**src/rtl/assoc_buf_pkg.sv**
```systemverilog
// Shared definitions for the associative buffer family.
// Contents:
//   CTRL_W                   width of the ctrl opcode bus
//   CTRL_NONE .. CTRL_LOOKUP opcode values; code 7 is reserved and treated as NONE
// The older CLR/LOAD/INCR buffer and the benches use the same constants.
package assoc_buf_pkg;

   localparam int CTRL_W = 3;

   localparam logic [CTRL_W-1:0] CTRL_NONE   = 3'd0;
   localparam logic [CTRL_W-1:0] CTRL_CLR    = 3'd1;
   localparam logic [CTRL_W-1:0] CTRL_LOAD   = 3'd2;
   localparam logic [CTRL_W-1:0] CTRL_INCR   = 3'd3;
   localparam logic [CTRL_W-1:0] CTRL_DECR   = 3'd4;
   localparam logic [CTRL_W-1:0] CTRL_DEL    = 3'd5;
   localparam logic [CTRL_W-1:0] CTRL_LOOKUP = 3'd6;

endpackage

```
**src/rtl/assoc_lru_entry.sv**
```systemverilog
// One entry of assoc_lru_buffer.
// Holds the valid, key, data and LRU age registers and compares the stored key
// against the broadcast op key. Age updates follow the broadcast events:
//   ins   : the selected entry takes age 0; every other valid entry ages by one
//   touch : the selected entry takes age 0; valid entries younger than
//           bcast_age (the touched entry's old age) age by one
//   del   : the selected entry is invalidated; valid entries older than
//           bcast_age (the deleted entry's age) become one younger
// The top asserts at most one of ins/touch/del per cycle.
// Ports:
//   clk, rst          clock, synchronous active-high reset
//   clr               invalidate the entry (CLR op)
//   cmp_key / match   op key and the hit flag for it
//   sel               this entry is the target of the current op
//   ins, touch, del   broadcast age events, bcast_age their reference age
//   data_we           write new_data into the selected entry
//   new_key, new_data key/data written on insert or update
//   entry_*           stored state, read by the top for muxing
module assoc_lru_entry
   import assoc_buf_pkg::*;
#(
   parameter int KEY_WIDTH  = 4,
   parameter int DATA_WIDTH = 8,
   parameter int AGE_WIDTH  = 2
) (
   input  logic                  clk,
   input  logic                  rst,
   input  logic                  clr,
   input  logic [KEY_WIDTH-1:0]  cmp_key,
   output logic                  match,
   input  logic                  sel,
   input  logic                  ins,
   input  logic                  touch,
   input  logic                  del,
   input  logic [AGE_WIDTH-1:0]  bcast_age,
   input  logic                  data_we,
   input  logic [KEY_WIDTH-1:0]  new_key,
   input  logic [DATA_WIDTH-1:0] new_data,
   output logic                  entry_valid,
   output logic [KEY_WIDTH-1:0]  entry_key,
   output logic [DATA_WIDTH-1:0] entry_data,
   output logic [AGE_WIDTH-1:0]  entry_age
);

   assign match = entry_valid && (entry_key == cmp_key);

   always_ff @(posedge clk) begin
      if (rst) begin
         entry_valid <= 1'b0;
         entry_key   <= '0;
         entry_data  <= '0;
         entry_age   <= '0;
      end else if (clr) begin
         entry_valid <= 1'b0;
         entry_age   <= '0;
      end else begin
         if (sel && data_we) begin
            entry_data <= new_data;
         end
         if (ins) begin
            if (sel) begin
               entry_valid <= 1'b1;
               entry_key   <= new_key;
               entry_age   <= '0;
            end else if (entry_valid) begin
               entry_age <= entry_age + 1'b1;
            end
         end
         if (touch) begin
            if (sel) begin
               entry_age <= '0;
            end else if (entry_valid && (entry_age < bcast_age)) begin
               entry_age <= entry_age + 1'b1;
            end
         end
         if (del) begin
            if (sel) begin
               entry_valid <= 1'b0;
               entry_age   <= '0;
            end else if (entry_valid && (entry_age > bcast_age)) begin
               entry_age <= entry_age - 1'b1;
            end
         end
      end
   end

endmodule

```
**src/rtl/assoc_lru_buffer.sv**
```systemverilog
// Associative key->data store with LRU replacement and in-place INCR/DECR.
// One op per clock, results registered (latency 1).
// Build option: define ASSOC_LRU_BUF_SAT_EN to make INCR/DECR saturate at the
// data range limits; without it they wrap.
// Ports:
//   clk, rst      clock, synchronous active-high reset (overrides ctrl)
//   ctrl          opcode (see assoc_buf_pkg), key/data_input its operands
//   data_output   result data of the last op
//   valid         last op hit or wrote an entry
//   evict         one-cycle pulse when a LOAD replaced the LRU entry
//   evict_key     key of the replaced entry, meaningful while evict is high
//   full, count   occupancy after the last op
module assoc_lru_buffer
   import assoc_buf_pkg::*;
#(
   parameter int KEY_WIDTH   = 4,
   parameter int DATA_WIDTH  = 8,
   parameter int BUFFER_SIZE = 4
) (
   input  logic                             clk,
   input  logic                             rst,
   input  logic [CTRL_W-1:0]                ctrl,
   input  logic [KEY_WIDTH-1:0]             key,
   input  logic [DATA_WIDTH-1:0]            data_input,
   output logic [DATA_WIDTH-1:0]            data_output,
   output logic                             valid,
   output logic                             evict,
   output logic [KEY_WIDTH-1:0]             evict_key,
   output logic                             full,
   output logic [$clog2(BUFFER_SIZE+1)-1:0] count
);

   localparam int AGE_W = $clog2(BUFFER_SIZE);
   localparam int CNT_W = $clog2(BUFFER_SIZE+1);

   logic [BUFFER_SIZE-1:0] match_vec;
   logic [BUFFER_SIZE-1:0] valid_vec;
   logic [KEY_WIDTH-1:0]   key_arr  [BUFFER_SIZE];
   logic [DATA_WIDTH-1:0]  data_arr [BUFFER_SIZE];
   logic [AGE_W-1:0]       age_arr  [BUFFER_SIZE];

   logic [BUFFER_SIZE-1:0] sel;
   logic                   ins, touch, del, data_we, clr_op;
   logic [AGE_W-1:0]       bcast_age;
   logic [DATA_WIDTH-1:0]  new_data;

   logic                   hit;
   logic [AGE_W-1:0]       hit_idx, free_idx, victim_idx;
   logic [DATA_WIDTH-1:0]  hit_data, arith_data;
   logic [AGE_W-1:0]       hit_age;

   logic [DATA_WIDTH-1:0]  dout_nxt;
   logic                   valid_nxt, evict_nxt;
   logic [KEY_WIDTH-1:0]   ekey_nxt;
   logic [CNT_W-1:0]       count_nxt;

   for (genvar g = 0; g < BUFFER_SIZE; g++) begin : g_entry
      assoc_lru_entry #(
         .KEY_WIDTH (KEY_WIDTH),
         .DATA_WIDTH(DATA_WIDTH),
         .AGE_WIDTH (AGE_W)
      ) u_entry (
         .clk        (clk),
         .rst        (rst),
         .clr        (clr_op),
         .cmp_key    (key),
         .match      (match_vec[g]),
         .sel        (sel[g]),
         .ins        (ins),
         .touch      (touch),
         .del        (del),
         .bcast_age  (bcast_age),
         .data_we    (data_we),
         .new_key    (key),
         .new_data   (new_data),
         .entry_valid(valid_vec[g]),
         .entry_key  (key_arr[g]),
         .entry_data (data_arr[g]),
         .entry_age  (age_arr[g])
      );
   end

   // Keys are unique, so at most one match bit is set. The free-slot scan runs
   // downward so the lowest free index wins. When full, exactly one valid entry
   // carries the oldest age and becomes the victim.
   always_comb begin
      hit        = |match_vec;
      hit_idx    = '0;
      free_idx   = '0;
      victim_idx = '0;
      for (int i = 0; i < BUFFER_SIZE; i++) begin
         if (match_vec[i]) hit_idx = AGE_W'(i);
         if (valid_vec[i] && (age_arr[i] == AGE_W'(BUFFER_SIZE-1))) victim_idx = AGE_W'(i);
      end
      for (int i = BUFFER_SIZE-1; i >= 0; i--) begin
         if (!valid_vec[i]) free_idx = AGE_W'(i);
      end
      hit_data = data_arr[hit_idx];
      hit_age  = age_arr[hit_idx];
   end

   always_comb begin
      arith_data = hit_data;
`ifdef ASSOC_LRU_BUF_SAT_EN
      if (ctrl == CTRL_INCR) begin
         arith_data = (hit_data == '1) ? hit_data : hit_data + 1'b1;
      end else begin
         arith_data = (hit_data == '0) ? hit_data : hit_data - 1'b1;
      end
`else
      if (ctrl == CTRL_INCR) begin
         arith_data = hit_data + 1'b1;
      end else begin
         arith_data = hit_data - 1'b1;
      end
`endif
   end

   always_comb begin
      sel       = '0;
      ins       = 1'b0;
      touch     = 1'b0;
      del       = 1'b0;
      data_we   = 1'b0;
      clr_op    = 1'b0;
      bcast_age = '0;
      new_data  = '0;
      dout_nxt  = data_output;
      valid_nxt = valid;
      evict_nxt = 1'b0;
      ekey_nxt  = evict_key;
      count_nxt = count;
      case (ctrl)
         CTRL_CLR: begin
            clr_op    = 1'b1;
            dout_nxt  = '0;
            valid_nxt = 1'b0;
            count_nxt = '0;
         end
         CTRL_LOAD: begin
            data_we   = 1'b1;
            new_data  = data_input;
            dout_nxt  = data_input;
            valid_nxt = 1'b1;
            if (hit) begin
               sel[hit_idx] = 1'b1;
               touch        = 1'b1;
               bcast_age    = hit_age;
            end else if (full) begin
               sel[victim_idx] = 1'b1;
               ins             = 1'b1;
               evict_nxt       = 1'b1;
               ekey_nxt        = key_arr[victim_idx];
            end else begin
               sel[free_idx] = 1'b1;
               ins           = 1'b1;
               count_nxt     = count + 1'b1;
            end
         end
         CTRL_INCR, CTRL_DECR: begin
            dout_nxt  = '0;
            valid_nxt = 1'b0;
            if (hit) begin
               sel[hit_idx] = 1'b1;
               touch        = 1'b1;
               bcast_age    = hit_age;
               data_we      = 1'b1;
               new_data     = arith_data;
               dout_nxt     = arith_data;
               valid_nxt    = 1'b1;
            end
         end
         CTRL_DEL: begin
            dout_nxt  = '0;
            valid_nxt = 1'b0;
            if (hit) begin
               sel[hit_idx] = 1'b1;
               del          = 1'b1;
               bcast_age    = hit_age;
               dout_nxt     = hit_data;
               valid_nxt    = 1'b1;
               count_nxt    = count - 1'b1;
            end
         end
         CTRL_LOOKUP: begin
            dout_nxt  = '0;
            valid_nxt = 1'b0;
            if (hit) begin
               sel[hit_idx] = 1'b1;
               touch        = 1'b1;
               bcast_age    = hit_age;
               dout_nxt     = hit_data;
               valid_nxt    = 1'b1;
            end
         end
         default: begin
            // NONE and the reserved code hold everything except the evict pulse.
         end
      endcase
   end

   always_ff @(posedge clk) begin
      if (rst) begin
         data_output <= '0;
         valid       <= 1'b0;
         evict       <= 1'b0;
         evict_key   <= '0;
         count       <= '0;
         full        <= 1'b0;
      end else begin
         data_output <= dout_nxt;
         valid       <= valid_nxt;
         evict       <= evict_nxt;
         evict_key   <= ekey_nxt;
         count       <= count_nxt;
         full        <= (count_nxt == CNT_W'(BUFFER_SIZE));
      end
   end

endmodule

```
**config.mk**
```make
export PLATFORM = ihp-sg13g2
export DESIGN_NAME = assoc_lru_buffer
export DESIGN_NICKNAME = d
export VERILOG_FILES = /design/src/rtl/assoc_buf_pkg.sv /design/src/rtl/assoc_lru_entry.sv /design/src/rtl/assoc_lru_buffer.sv
export SDC_FILE = /design/constraint.sdc
export NUM_CORES = 1
export LEC_CHECK = 0
export BUFFER_PORTS_ARGS = -buffer_cell sg13g2_buf_2
export CELL_PAD_IN_SITES_DETAIL_PLACEMENT = 1
export CELL_PAD_IN_SITES_GLOBAL_PLACEMENT = 1
export CORE_UTILIZATION = 49
export DETAILED_ROUTE_END_ITERATION = 7
export GPL_TIMING_DRIVEN = 0
export PLACE_DENSITY_LB_ADDON = 0.1
export REMOVE_ABC_BUFFERS = 1
export SYNTH_ARGS = -nofsm -noshare
export SYNTH_HDL_FRONTEND = slang
export SYNTH_SLANG_ARGS = --single-unit
export TNS_END_PERCENT = 100
```
**constraint.sdc**
```tcl
create_clock -name clk -period 2.3 [get_ports clk]
set_input_delay 0.23 -clock clk [delete_from_list [all_inputs] [get_ports clk]]
set_output_delay 0.23 -clock clk [all_outputs]
set_load 0.05 [all_outputs]
```
* After elaboration in Yosys (flattened, before gate mapping)
Cells that the tools add are included.
** Cells by class
- Add/sub/neg operators :: 12
- Magnitude comparators :: 16
- Eq/ne operators :: 14
- Multiplexer cells :: 101
- Bitwise gates (word level) :: 5
- Reductions and logical operators :: 41
** Operators with widths (count)
- 2-bit two-way mux :: 48
- 8-bit two-way mux :: 5
- 8-bit case mux with 4 select lines :: 1
- 1-bit two-way mux :: 28
- 1-bit logical AND :: 22
- 4-bit two-way mux :: 5
- 8-bit binary-select mux with 2-bit select :: 1
- 4-bit equality test :: 4
- 8-bit case mux with 2 select lines :: 1
- 3-bit AND reduction :: 5
- 3-bit equality test (second input constant) :: 4
- 4-bit OR reduction :: 3
- 2-bit by 3-bit < comparator with 1-bit output (second input constant) :: 3
- 3-bit two-way mux :: 3
- 3-bit case mux with 3 select lines :: 1
- 2-bit by 1-bit adder with 2-bit output (second input constant) :: 4
- 8-bit by 1-bit adder with 8-bit output (second input constant) :: 1
- 4-bit binary-select mux with 2-bit select :: 1
- 2-bit greater-than comparator :: 4
- 2-bit < comparator :: 4
- 4-bit case mux with 2 select lines :: 1
- 2-bit AND reduction :: 4
- 2-bit by 1-bit subtractor with 2-bit output (second input constant) :: 4
- 8-bit by 1-bit subtractor with 8-bit output (second input constant) :: 1
- 18 further kinds :: 31
** Word-level totals
- Register bits :: 78
- Input bits :: 17
- Output and inout bits :: 18

* Longest topological paths before layout
Gate-level depths: netlist (run 1).
- Word-level depth :: 20
- Gate-level depth with buffers :: 17

* By module
From an unflattened synthesis (run 1), not the netlist that was laid out.
** Second synthesis, totals
- Cell total of the unflattened synthesis :: 687
- Area total of the unflattened synthesis :: 10092.7 um^2
** Modules (own cells, without submodules)
- assoc_lru_entry at g_entry[1].u_entry ... :: times used 3, cells an instance 87, area an instance 1504.0 um^2
- assoc_lru_buffer :: times used 1, cells an instance 333, area an instance 4043.9 um^2
- assoc_lru_entry at g_entry[0].u_entry :: times used 1, cells an instance 93, area an instance 1536.8 um^2

* Worst setup path before layout (run 1)
OpenSTA, ideal clock, no wires.
- Path type :: input to register
- From :: input key[0]
- To :: register g_entry[0].u_entry.entry_data[5]
- Library setup time :: 0.117 ns
- Data arrival time :: 1.868 ns
- Data required time :: 2.183 ns
- Slack :: 0.315 ns
- Cell stages on the path :: 15
- Path buffers :: 5
- Path through :: buf_8 > xnor2_1 > and4_1 > buf_4 > and3_1 > a221oi_1 > o21ai_1 > buf_4 > nor2b_1 > buf_4 > a221oi_1 > or4_1 > buf_1 > mux2_1 > and2_1
** On the way
- Word-level cells in the longest chain between the ends :: 13
- Elaborated cells on any way between the ends :: 33
** Ends and longest elaborated chain
- start: declaration :: line assoc_lru_buffer.sv:23 : input logic [KEY_WIDTH-1:0] key,
- 4-bit equality test :: line assoc_lru_entry.sv:45 : assign match = entry_valid && (entry_key == cmp_key);
- 1-bit logical AND :: line assoc_lru_entry.sv:45
- 1-bit two-way mux :: line assoc_lru_buffer.sv:92 : if (match_vec[i]) hit_idx = AGE_W'(i);
- 2-bit two-way mux (2 in series) :: line assoc_lru_buffer.sv:92
- 2-bit NOT with 3-bit output (implied by the code) (tied with other cells) :: line assoc_lru_buffer.sv:98 : hit_data = data_arr[hit_idx];
- 8-bit binary-select mux with 2-bit select / 1-bit logical AND (equally long branches)
- 8-bit two-way mux (implied by the code) / 1-bit two-way mux (equally long branches)
- 8-bit two-way mux (implied by the code) / 1-bit demux with 2-bit select (equally long branches)
- 8-bit by 1-bit subtractor with 8-bit output (tied with other cells) :: line assoc_lru_buffer.sv:114 : arith_data = hit_data - 1'b1;
- 8-bit two-way mux / 4-bit case mux with 2 select lines (equally long branches) :: line assoc_lru_buffer.sv:111, assoc_lru_buffer.sv:133
- 8-bit two-way mux / 1-bit logical AND (equally long branches) :: line assoc_lru_buffer.sv:163, assoc_lru_entry.sv:57
- 8-bit case mux with 2 select lines / 2-bit AND reduction (equally long branches)
- end signal: assignment :: line assoc_lru_entry.sv:58 : entry_data <= new_data;
- end: declaration :: line assoc_lru_entry.sv:41 : output logic [DATA_WIDTH-1:0] entry_data,
Parallel ways exist; a longest one is shown, timed or not. The select of a mux whose other input is x is not followed.
A chain may end at the register's enable or synchronous reset.

* Worst setup path in the final report (run 1)
- From :: register g_entry[2].u_entry.entry_key[2]
- To :: register g_entry[2].u_entry.entry_data[5]
** On the way
- Word-level cells in the longest chain between the ends :: 12
- Elaborated cells on any way between the ends :: 26
** Ends and longest elaborated chain
- start: declaration :: line assoc_lru_entry.sv:40 : output logic [KEY_WIDTH-1:0] entry_key,
- start signal: assignment :: line assoc_lru_entry.sv:63 : entry_key <= new_key;
- 4-bit equality test * :: line assoc_lru_entry.sv:45
- 1-bit logical AND * :: line assoc_lru_entry.sv:45
- 2-bit two-way mux (2 in series) :: line assoc_lru_buffer.sv:92
- 2-bit NOT with 3-bit output (implied by the code) (tied with other cells) :: line assoc_lru_buffer.sv:98
- 8-bit binary-select mux with 2-bit select / 1-bit logical AND (equally long branches)
- 8-bit two-way mux (implied by the code) / 1-bit two-way mux (equally long branches)
- 8-bit two-way mux (implied by the code) / 1-bit demux with 2-bit select (equally long branches)
- 8-bit by 1-bit subtractor with 8-bit output (tied with other cells) :: line assoc_lru_buffer.sv:114
- 8-bit two-way mux / 4-bit case mux with 2 select lines (equally long branches) :: line assoc_lru_buffer.sv:111, assoc_lru_buffer.sv:133
- 8-bit two-way mux / 1-bit logical AND (equally long branches) :: line assoc_lru_buffer.sv:163, assoc_lru_entry.sv:57
- 8-bit case mux with 2 select lines / 2-bit AND reduction (equally long branches)
- end signal: assignment :: line assoc_lru_entry.sv:58
- end: declaration :: line assoc_lru_entry.sv:41
Every way passes the cells marked *; elsewhere a longest branch is shown, timed or not. The select of a mux whose other input is x is not followed.

==> results of run 1 <==
-- synth_stat cells, drive strengths merged, types with 2 or more instances --
cell type and instances:
a21oi 80, dfrbpq 78, nor2 67, o21ai 66
buf 65, nand2 62, nand3 30, and2 29
inv 27, nor2b 27, mux2 23, a221oi 20
a22oi 20, nor3 20, nand2b 15, nor4 11
xnor2 10, nand4 9, and3 8, a21o 7
xor2 7, and4 5, or2 5, or3 2
or4 2
-- worst min-delay path by stage --
| stage | start | end | slack (ns) | depth (start not counted) |
|---|---|---|---|---|
| finish | key[2] | g_entry[3].u_entry.entry_key[2] | 0.21 | 3 |
| global route | key[2] | g_entry[3].u_entry.entry_key[2] | 0.20 | 3 |
| CTS | key[2] | g_entry[3].u_entry.entry_key[2] | 0.19 | 3 |
| detailed placement | data_output[7] | data_output[7] | 0.30 | 2 |
| global placement | data_output[5] | data_output[5] | 0.29 | 2 |
| floorplan | rst | g_entry[0].u_entry.entry_key[0] | 0.28 | 1 |
-- flip-flops by register name, summed over array words and instances, names as in the netlist --
name / cells
g_entry.u_entry.entry_key: 16
g_entry.u_entry.entry_data: 32
count: 3
g_entry.u_entry.entry_age: 8
evict: 1
evict_key: 4
g_entry.u_entry.entry_valid: 4
data_output: 8
full: 1
valid: 1
-- final cells by class --
class	instances	area (um2)	share of cell area
clock buffers	17	749	0.0631
repair buffers	140	1310	0.110
multi-input cells	525	5270	0.444
clock inverters	2	10.9	0.000917
inverters	27	149	0.0125
flip-flops and latches	78	3830	0.322
tie cells	78	566	0.0477
-- worst reg2reg max path, delay by kind of cell, from the launching register on --
family	cells	stage delay, ns
AOI/OAI and AO/OA	3	0.43
and+or+nand+nor	5	0.80
buffers and inverters	4	0.45
DFF	1	0.19
xor gates and xnor gates	1	0.13
muxes	1	0.16
-- what timing repair did --
action	4_1_cts	5_1_grt
setup buffers	26	32
pin swaps	15	24
resized for setup	28	33
setup endpoints to repair	60	50
endpoints found under the hold margin	0	0
hold buffers	0	0
-- cell usage in the layout (no fill, tap or decap), drive strengths merged --
cell type,synthesis,routed
nand4,9,9
a21o,7,7
nand2,62,62
and4,5,5
nor2,67,67
a221oi,20,20
buf,65,157
tiehi,1,78
o21ai,66,66
a21oi,80,80
nand3,30,30
xor2,7,7
or4,2,2
nand2b,15,15
and2,29,29
or3,2,2
xnor2,10,10
nor3,20,20
and3,8,8
nor2b,27,27
inv,27,29
or2,5,5
mux2,23,23
a22oi,20,20
dfrbpq,78,78
nor4,11,11
-- per-stage QoR --
step | setup TNS, ns | utilization | hold slack, ns | total power [mW] | cell area, um2
2_1_floorplan | 0 | - | 0.283 | 1.99 | 9720
3_3_place_gp | -29.28 | 0.506 | 0.294 | 2.04 | 10000
3_5_place_dp | -41.00 | 0.526 | 0.304 | 2.06 | 10400
4_1_cts | 0 | 0.580 | 0.186 | 3.59 | 11500
5_1_grt | -2.19 | 0.600 | 0.200 | 3.68 | 11900
6_report | 0 | 0.600 | 0.208 | 3.59 | 11900
-- routing by layer --
| layer | global-route usage | vias up |
|---|---|---|
| Metal5 | 0 | - |
| Metal4 | 0.00433 | 10 |
| Metal3 | 0.154 | 227 |
| Metal2 | 0.289 | 2680 |
| Metal1 | - | 2745 |
-- cells by family (layout without fill, tap and decap cells) --
| family | Yosys count | count (layout) | share of synthesized area |
|---|---|---|---|
| other | 1 | 78 | 0.000734 |
| and+or+nand+nor | 292 | 292 | 0.262 |
| DFF | 78 | 78 | 0.386 |
| muxes | 23 | 23 | 0.0424 |
| AOI/OAI and AO/OA | 193 | 193 | 0.194 |
| buffers and inverters | 93 | 186 | 0.0890 |
| xor gates and xnor gates | 17 | 17 | 0.0249 |
-- power by group through the flow --
stage	registers, mW	clock network (mW)	logic, mW
global route	1.86	1.59	0.226
global placement	1.88	0	0.162
finish	1.86	1.52	0.207
detailed placement	1.88	0	0.182
floorplan	1.90	0	0.0898
CTS	1.86	1.54	0.191
==> impl_results.md, run 1 <==
* Clock latency on the worst-skew pair at 0.30 ns
* Crit-path cells: xor2_1 -> nor4_2 -> buf_4 -> nand2_2 -> a221oi_1 -> o21ai_1 -> buf_2 -> buf_8 -> buf_8 -> nor4_2 -> a221oi_1 -> or4_1 -> mux2_1 -> and2_1
* Die height at 177 um
* Vias at 5,662
* Tap cells at 0
* Largest net degree at the start of global routing at 17
* Area delta synth->final at 20.0%
* Port bufs at 34
* Row count at 37
* Critical path depth in cells at 14
* Placed Cells at 795
* Total grt overflow at 0
* Switching part of the total power at 0.173
* R2R Setup Slk at 0.03 ns
* CTS tree: built
* Die footprint at 0.0314 mm2
* Initial Util at 0.499
* Worst reg2reg path startpoint: g_entry[2].u_entry.entry_key[2]
* Area of the core at 0.0198 mm2
* Failing checks: max-fanout violations
* Hold Fails Final Rpt at 0
* CTS root buf: buf_8
* WP data required at 2.48 ns
* Outcome: complete, but fails checks
* Maximum root-to-sink buffer count at 2
* Synth warnings at 1
* Largest cells by area after synthesis: dfrbpq_1 (39%), a21oi_1 (7.3%), o21ai_1 (6.1%)
* CP top delay family: simple AND/OR/NAND/NOR gates
* IO Count at 35
* Metal3 WL at 9890 um
* Critical path class: reg2reg
* Reg clk slew, reported paths at 0.03 ns
* Highest metal used: Metal5
* Critical Path AT at 2.45 ns
* Num CTS Buffers at 17
* Place WS at -1.05 ns
* Vias per inst at 6.53
* Unrepaired setup endpoints after global routing: true
* Tot GR Track Use at 0.108
* Slowest Stage Delay on Critical Path at 0.28 ns
* Ys flop type: dfrbpq_1
* Metal4 routed WL at 1530 um
* Final ANT Viol Nets at 0
* Max-slew headroom at 0.839
* Crit. End Element: register
* Worst flop-to-flop path endpoint: g_entry[2].u_entry.entry_data[5]
* Slowest-stage cell, CP: or4_1
* Worst-margin pin slew at 0.403 ns
* Clk pwr share at 0.423
* Layout cell share with drive strength beyond 1 at 0.142
* CP max FO at 5
* # diodes at 0
* Seq/Total Area, Yosys at 0.386
* DR iter-0 viols at 393
* Final setup margin at 0.0323 ns
* Non-Filler Instances at 867
* Setup violations, final at 0
* Sinks on Clock Net at 78
* Post-synth top area share at 0.386
* Startpoint types: register
* Max-Cap Viols at 0
* Cell Int Power at 2.97 mW
* Syn avg cell area at 14.2 um2
* Width of the die at 177 um
* Origin of the worst setup path: g_entry[2].u_entry.entry_key[2]
* DR WL/cell at 29.7 um
* Worst Path Buf+Inv at 4
* Pwr per Cell Area at 302 mW/mm2
* Tmin final at 2.27 ns
* Synth area leader: dfrbpq_1
* Post-Syn Area at 0.00989 mm2
* Cell count after synthesis at 697
* Worst Reg-to-Reg Cells at 14
* Sequential Power Share at 0.519
* Nets at 884
* Metal2 wire length at 14,300 um
* Max-fanout violation count at 1
* Yosys reg bits at 78
* Max rail drop VDD at 0.00878 V
* DRC violations left at 0
* Max frequency at 441 MHz
* Global-route wire length before repair at 38,200 um
* Number of library cell types mapped by synthesis at 38
* Dpl hpwl at 18,400 um
* Clock Skew at 0.00343 ns
* Combinational power share at 0.058
* Placer Congestion at 0.478
* Leak at 461 nW
* # H-tree levels at 4
* Vias in the first global route at 5,498
* NetSw at 621 uW
* First-pass DRT Iterations at 5
* Slew Viols, Final at 0
* Final worst-path cycle share at 0.986
* Initial antenna violation count at 0
* Hold crit path type: in2reg
* Fill cell total of the finished layout at 1,407
* Crit path to: g_entry[2].u_entry.entry_data[5]
* Final wirelength at 25,700 um
Power figures use the tool's default switching activity.
==> run 2: changes to the inputs <==
Settings changed: CORE_MARGIN set to 20, CTS_CLUSTER_SIZE set to 4.
==> impl_results.md, run 2 (same netlist as run 1, synthesis figures left out) <==
* Outcome: complete, but fails checks (unchanged)
* Failing checks: max-fanout violations, negative setup slack (was max-fanout violations)
* Reg clk slew, reported paths at 0.03 ns (about the same)
* WP data required at 2.48 ns (about the same)
* Row count at 36 (was 37)
* Global-route wire length before repair at 38,300 um (was 38,200 um)
* Vias per inst at 6.64 (was 6.53)
* Pwr per Cell Area at 302 mW/mm2 (about the same)
* First-pass DRT Iterations at 5 (unchanged)
* Num CTS Buffers at 17 (unchanged)
* Hold Fails Final Rpt at 0 (unchanged)
* DRC violations left at 0 (unchanged)
* Largest Register: g_entry.u_entry.entry_data (unchanged)
* Max frequency at 416 MHz (was 441 MHz)
* # diodes at 0 (unchanged)
* IO Count at 35 (unchanged)
* Layout cell share with drive strength beyond 1 at 0.148 (was 0.142)
* Die height at 182 um (was 177 um)
* CTS tree: built (unchanged)
* Sinks on Clock Net at 78 (unchanged)
* Clock latency on the worst-skew pair at 0.30 ns (about the same)
* Final worst-path cycle share at 1.04 (was 0.986)
* Placer Congestion at 0.490 (was 0.478)
* Tot GR Track Use at 0.101 (was 0.108)
* Commonest non-fill, non-tap cell in the layout: tiehi
* Setup violations, final at 11 (was 0)
* Largest register FFs at 32 (unchanged)
* Max-Cap Viols at 0 (unchanged)
* Width of the die at 182 um (was 177 um)
* Crit. End Element: register (unchanged)
* Max-slew headroom at 0.834 (was 0.839)
* Max rail drop VDD at 0.00804 V (was 0.00878 V)
* Die footprint at 0.0332 mm2 (was 0.0314 mm2)
* CTS root buf: buf_8 (unchanged)
* Metal4 routed WL at 1510 um (was 1530 um)
* Initial Util at 0.513 (was 0.499)
* Hold path start: key[2] (unchanged)
* Critical path class: reg2reg (unchanged)
* Unrepaired setup endpoints after global routing: true (unchanged)
* Place WS at -0.959 ns (was -1.05 ns)
* Worst Reg-to-Reg Cells at 14 (unchanged)
* Hold path depth at 3 (unchanged)
* Clock Skew at 0.00555 ns (was 0.00343 ns)
* Tap cells at 0 (unchanged)
* R2R Setup Slk at -0.10 ns (was 0.03 ns)
* Setup TNS Final at -0.552 ns (was 0 ns)
* Fin Hold WS at 0.195 ns (was 0.208 ns)
* Area of the core at 0.0193 mm2 (was 0.0198 mm2)
* Worst-margin pin slew at 0.416 ns (was 0.403 ns)
* Post-CTS Hold Fix Bufs at 0 (unchanged)
* # H-tree levels at 4 (unchanged)
* Hold EP: g_entry[3].u_entry.entry_key[2] (unchanged)
* Port bufs at 34 (unchanged)
* Startpoint types: register (unchanged)
* Nets at 887 (was 884)
* Slew Viols, Final at 0 (unchanged)
* Maximum root-to-sink buffer count at 2 (unchanged)
* Final wirelength at 26,300 um (was 25,700 um)
* Hold crit path type: in2reg (unchanged)
* CP max FO at 5 (unchanged)
* Vias in the first global route at 5,523 (was 5,498)
* Worst flop-to-flop path endpoint: g_entry[0].u_entry.entry_data[5] (was g_entry[2].u_entry.entry_data[5])
* Leak at 434 nW (was 461 nW)
* Vias at 5,779 (was 5,662)
* Critical Path AT at 2.58 ns (was 2.45 ns)
* Post-DP Area at 0.0104 mm2 (about the same)
* Most frequent cells in the layout: tiehi (78), dfrbpq_1 (77), a21oi_1 (73) (was a21oi_1 (78), tiehi (78), dfrbpq_1 (75))
* Max-fanout violation count at 1 (unchanged)
* Metal3 WL at 10,300 um (was 9890 um)
* Metal2 wire length at 14,400 um (was 14,300 um)
* DR WL/cell at 30.2 um (was 29.7 um)
* Worst reg2reg path startpoint: g_entry[2].u_entry.entry_key[2] (unchanged)
* Largest net degree at the start of global routing at 17 (unchanged)
* Initial antenna violation count at 0 (unchanged)
* Dpl hpwl at 18,500 um (was 18,400 um)
* Tmin final at 2.40 ns (was 2.27 ns)
* Top flop regs: g_entry.u_entry.entry_data x32, g_entry.u_entry.entry_key x16 (unchanged)
* Area delta synth->final at 20.2% (was 20.0%)
* Final setup margin at -0.102 ns (was 0.0323 ns)
* Total grt overflow at 0 (unchanged)
* DR iter-0 viols at 362 (was 393)
* Design area at 0.0119 mm2 (about the same)
* Final ANT Viol Nets at 0 (unchanged)
run 2: cell count changes in the layout (fill, tap and decap cells not counted), moves of 2 or more:
| cell | change |
|---|---|
| a21oi_1 | -5 |
| a21oi_2 | +5 |
| buf_2 | +8 |
| buf_4 | -2 |
| buf_8 | -3 |
| dfrbpq_1 | +2 |
| dfrbpq_2 | -2 |
| nor2_1 | +3 |
| nor2_2 | -3 |
| nor2b_1 | -2 |
| nor2b_2 | +2 |
| nor4_1 | -2 |
| nor4_2 | +2 |
run 2: routing by layer:
layer	vias up	global-route usage	share of wire
Metal3	231	0.146	0.39
Metal2	2785	0.269	0.55
Metal4	9	0.00121	0.057
Metal5	-	0	0.0024
Metal1	2754	-	-
run 2: worst max-delay path, cell delays in order (launching register included):
cell and delay [ns]:
dfrbpq_2 0.19, xor2_1 0.13, nor4_2 0.21, buf_2 0.14, buf_4 0.11, and2_2 0.11
a221oi_1 0.14, buf_1 0.12, buf_1 0.08, or2_1 0.15, nor4_2 0.19, a221oi_1 0.12
or4_1 0.31, mux2_1 0.16, and2_1 0.09
run 2: report_power, final:
part	switching (mW)	internal, mW	total, mW
Combinational	0.139	0.0685	0.208
Clock	0.469	1.04	1.51
Sequential	0.00763	1.86	1.86
Total	0.616	2.97	3.58
run 2: stage by stage:
step	std cells	utilization	total power, mW
2_1_floorplan	708	-	1.99
3_3_place_gp	742	0.520	2.04
3_5_place_dp	794	0.540	2.06
4_1_cts	843	0.596	3.58
5_1_grt	870	0.617	3.68
6_report	870	0.617	3.58
run 2: layout make-up:
class,count,area (um2)
tie cells,78,566
multi-input cells,525,5310
clock buffers,17,749
inverters,27,147
repair buffers,143,1280
clock inverters,2,10.9
fillers,1335,7380
flip-flops and latches,78,3820
run 2: what timing repair did:
action / in CTS / in global routing
gates resized for setup: 24 / 42
pin swaps: 19 / 30
setup buffers: 32 / 28
endpoints found under the setup margin: 61 / 49
hold endpoints to repair: 0 / 0
gates cloned: 0 / 0
run 2: worst max-delay path by stage:
stage	startpoint	endpoint	slack, ns	depth (start not counted)
after global placement	key[3]	g_entry[1].u_entry.entry_data[5]	-0.99	10
after global routing	g_entry[2].u_entry.entry_key[2]	g_entry[0].u_entry.entry_data[5]	-0.21	14
final	g_entry[2].u_entry.entry_key[2]	g_entry[0].u_entry.entry_data[5]	-0.10	14
after floorplan	key[1]	g_entry[1].u_entry.entry_data[5]	0.09	9
after CTS	g_entry[1].u_entry.entry_key[0]	g_entry[3].u_entry.entry_data[7]	0.01	12
after detailed placement	key[0]	g_entry[1].u_entry.entry_data[5]	-0.96	16
==> run 3: changes to the inputs <==
Settings changed: CAP_MARGIN set to 20, CORE_UTILIZATION 49 to 39.
==> impl_results.md, run 3 (same netlist as run 1, synthesis figures left out) <==
* Total grt overflow at 0 (unchanged)
* Max-fanout violation count at 1 (unchanged)
* # diodes at 0 (unchanged)
* CP max FO at 8 (was 5)
* Largest register FFs at 32 (unchanged)
* Final worst-path cycle share at 0.960 (was 1.04)
* Max rail drop VDD at 0.0187 V (was 0.00804 V)
* Area of the core at 0.0246 mm2 (was 0.0193 mm2)
* Clock latency on the worst-skew pair at 0.31 ns (was 0.30 ns)
* Slew Viols, Final at 0 (unchanged)
* Reg clk slew, reported paths at 0.03 ns (about the same)
* Pwr per Cell Area at 305 mW/mm2 (was 302 mW/mm2)
* Leak at 779 nW (was 434 nW)
* Tap cells at 0 (unchanged)
* Post-DP Area at 0.0104 mm2 (about the same)
* Critical Path AT at 2.40 ns (was 2.58 ns)
* Port bufs at 34 (unchanged)
* Tot GR Track Use at 0.0840 (was 0.101)
* DR iter-0 viols at 302 (was 362)
* First-pass DRT Iterations at 5 (unchanged)
* Row count at 41 (was 36)
* Clock Skew at 0.00844 ns (was 0.00555 ns)
* Placer Congestion at 0.487 (was 0.490)
* Design area at 0.0117 mm2 (was 0.0119 mm2)
* Vias in the first global route at 5,496 (was 5,523)
* Utilization after layout at 0.476 (was 0.617)
* Startpoint types: register (unchanged)
* Worst Reg-to-Reg Cells at 13 (was 14)
* Initial Util at 0.402 (was 0.513)
* Final ANT Viol Nets at 0 (unchanged)
* Vias at 5,384 (was 5,779)
* Max-Cap Viols at 0 (unchanged)
* Num CTS Buffers at 17 (unchanged)
* Failing checks: max-fanout violations (was max-fanout violations, negative setup slack)
* Commonest non-fill, non-tap cell in the layout: a21oi_1 (was tiehi)
* CTS root buf: buf_8 (unchanged)
* Largest net degree at the start of global routing at 17 (unchanged)
* Outcome: complete, but fails checks (unchanged)
* Die footprint at 0.0397 mm2 (was 0.0332 mm2)
* Hold path depth at 3 (unchanged)
* Critical path class: reg2reg (unchanged)
* Global-route wire length before repair at 37,600 um (was 38,300 um)
* Largest Register: g_entry.u_entry.entry_data (unchanged)
* Top flop regs: g_entry.u_entry.entry_data x32, g_entry.u_entry.entry_key x16 (unchanged)
* Width of the die at 199 um (was 182 um)
* Final wirelength at 24,600 um (was 26,300 um)
* Maximum root-to-sink buffer count at 2 (unchanged)
* Unrepaired setup endpoints after global routing: true (unchanged)
* Setup violations, final at 0 (was 11)
* Sinks on Clock Net at 78 (unchanged)
* Max frequency at 453 MHz (was 416 MHz)
* Max-slew headroom at 0.839 (was 0.834)
* Die height at 199 um (was 182 um)
* Nets at 879 (was 887)
* Hold crit path type: in2reg (unchanged)
* Area delta synth->final at 18.5% (was 20.2%)
* Fill cell total of the finished layout at 1,781 (was 1,335)
* CTS tree: built (unchanged)
* Layout cell share with drive strength beyond 1 at 0.136 (was 0.148)
* Crit. End Element: register (unchanged)
* # H-tree levels at 4 (unchanged)
* Tmin final at 2.21 ns (was 2.40 ns)
* Worst-margin pin slew at 0.402 ns (was 0.416 ns)
* Dpl hpwl at 18,800 um (was 18,500 um)
* DR WL/cell at 28.6 um (was 30.2 um)
* WP data required at 2.49 ns (was 2.48 ns)
* Initial antenna violation count at 0 (unchanged)
* DRC violations left at 0 (unchanged)
* Most frequent cells in the layout: a21oi_1 (80), dfrbpq_1 (78), tiehi (78) (was tiehi (78), dfrbpq_1 (77), a21oi_1 (73))
* Vias per inst at 6.25 (was 6.64)
* IO Count at 35 (unchanged)
* Hold Fails Final Rpt at 0 (unchanged)
[run 3: cell count changes in the layout (fill, tap and decap cells not counted), moves of 2 or more]
cell	change
buf_8	-4
nor4_1	+2
a21oi_1	+7
nor4_2	-2
a21oi_2	-7
buf_1	-6
buf_4	+3
[run 3: path summary, 6_finish.rpt]
path,start,to,slack [ns]
hold / removal,key[2],g_entry[2].u_entry.entry_key[2],0.20
hold reg to reg,data_output[6],data_output[6],0.30
setup / recovery,g_entry[1].u_entry.entry_key[3],g_entry[0].u_entry.entry_data[5],0.09
setup reg to reg,g_entry[1].u_entry.entry_key[3],g_entry[0].u_entry.entry_data[5],0.09
[run 3: repair_timing]
item / in CTS / in global routing
resized for setup: 29 / 22
setup endpoints to repair: 61 / 46
setup buffers: 32 / 21
pin swaps: 15 / 13
hold endpoints to repair: 0 / 0
hold buffers: 0 / 0
[run 3: per-layer routing]
metal	wire [um]	share of wire	global-route usage	vias to the layer above
Metal4	818	0.033	0	3
Metal3	10300	0.42	0.128	121
Metal1	-	-	-	2736
Metal5	12	0.00049	0	-
Metal2	13500	0.55	0.218	2524
[run 3: report_power, final]
| part | switching (mW) | total [mW] | internal [mW] |
|---|---|---|---|
| logic | 0.131 | 0.196 | 0.0649 |
| registers | 0.00718 | 1.86 | 1.86 |
| clock network | 0.473 | 1.52 | 1.04 |
[run 3: cell type report]
| cell class | count | area (um2) | area share |
|---|---|---|---|
| Tie cell | 78 | 566 | 0.0483 |
| Multi-Input combinational cell | 525 | 5250 | 0.448 |
| Clock inverter | 2 | 10.9 | 0.000929 |
| Sequential cell | 78 | 3820 | 0.326 |
| Timing Repair Buffer | 135 | 1180 | 0.100 |
| Clock buffer | 17 | 749 | 0.0640 |
| Inverter | 27 | 149 | 0.0127 |
[run 3: critical path, stage by stage, from the launching register on]
cell,delay [ns]
dfrbpq_1,0.21
xnor2_1,0.12
and4_2,0.25
buf_4,0.15
and3_1,0.13
a221oi_1,0.10
o21ai_1,0.12
buf_2,0.11
nor2b_1,0.14
buf_4,0.15
a21oi_1,0.07
or4_1,0.29
mux2_1,0.16
and2_1,0.09
[run 3: per-stage QoR]
step	power [mW]	setup TNS (ns)	instances	hold WS (ns)	setup WS, ns
2_1_floorplan	1.99	0	708	0.283	0.0903
3_3_place_gp	2.05	-35.37	742	0.293	-1.06
3_5_place_dp	2.06	-40.28	793	0.296	-0.918
4_1_cts	3.60	-0.0458	841	0.183	-0.0319
5_1_grt	3.69	-0.260	862	0.187	-0.0425
6_report	3.58	0	862	0.198	0.0927
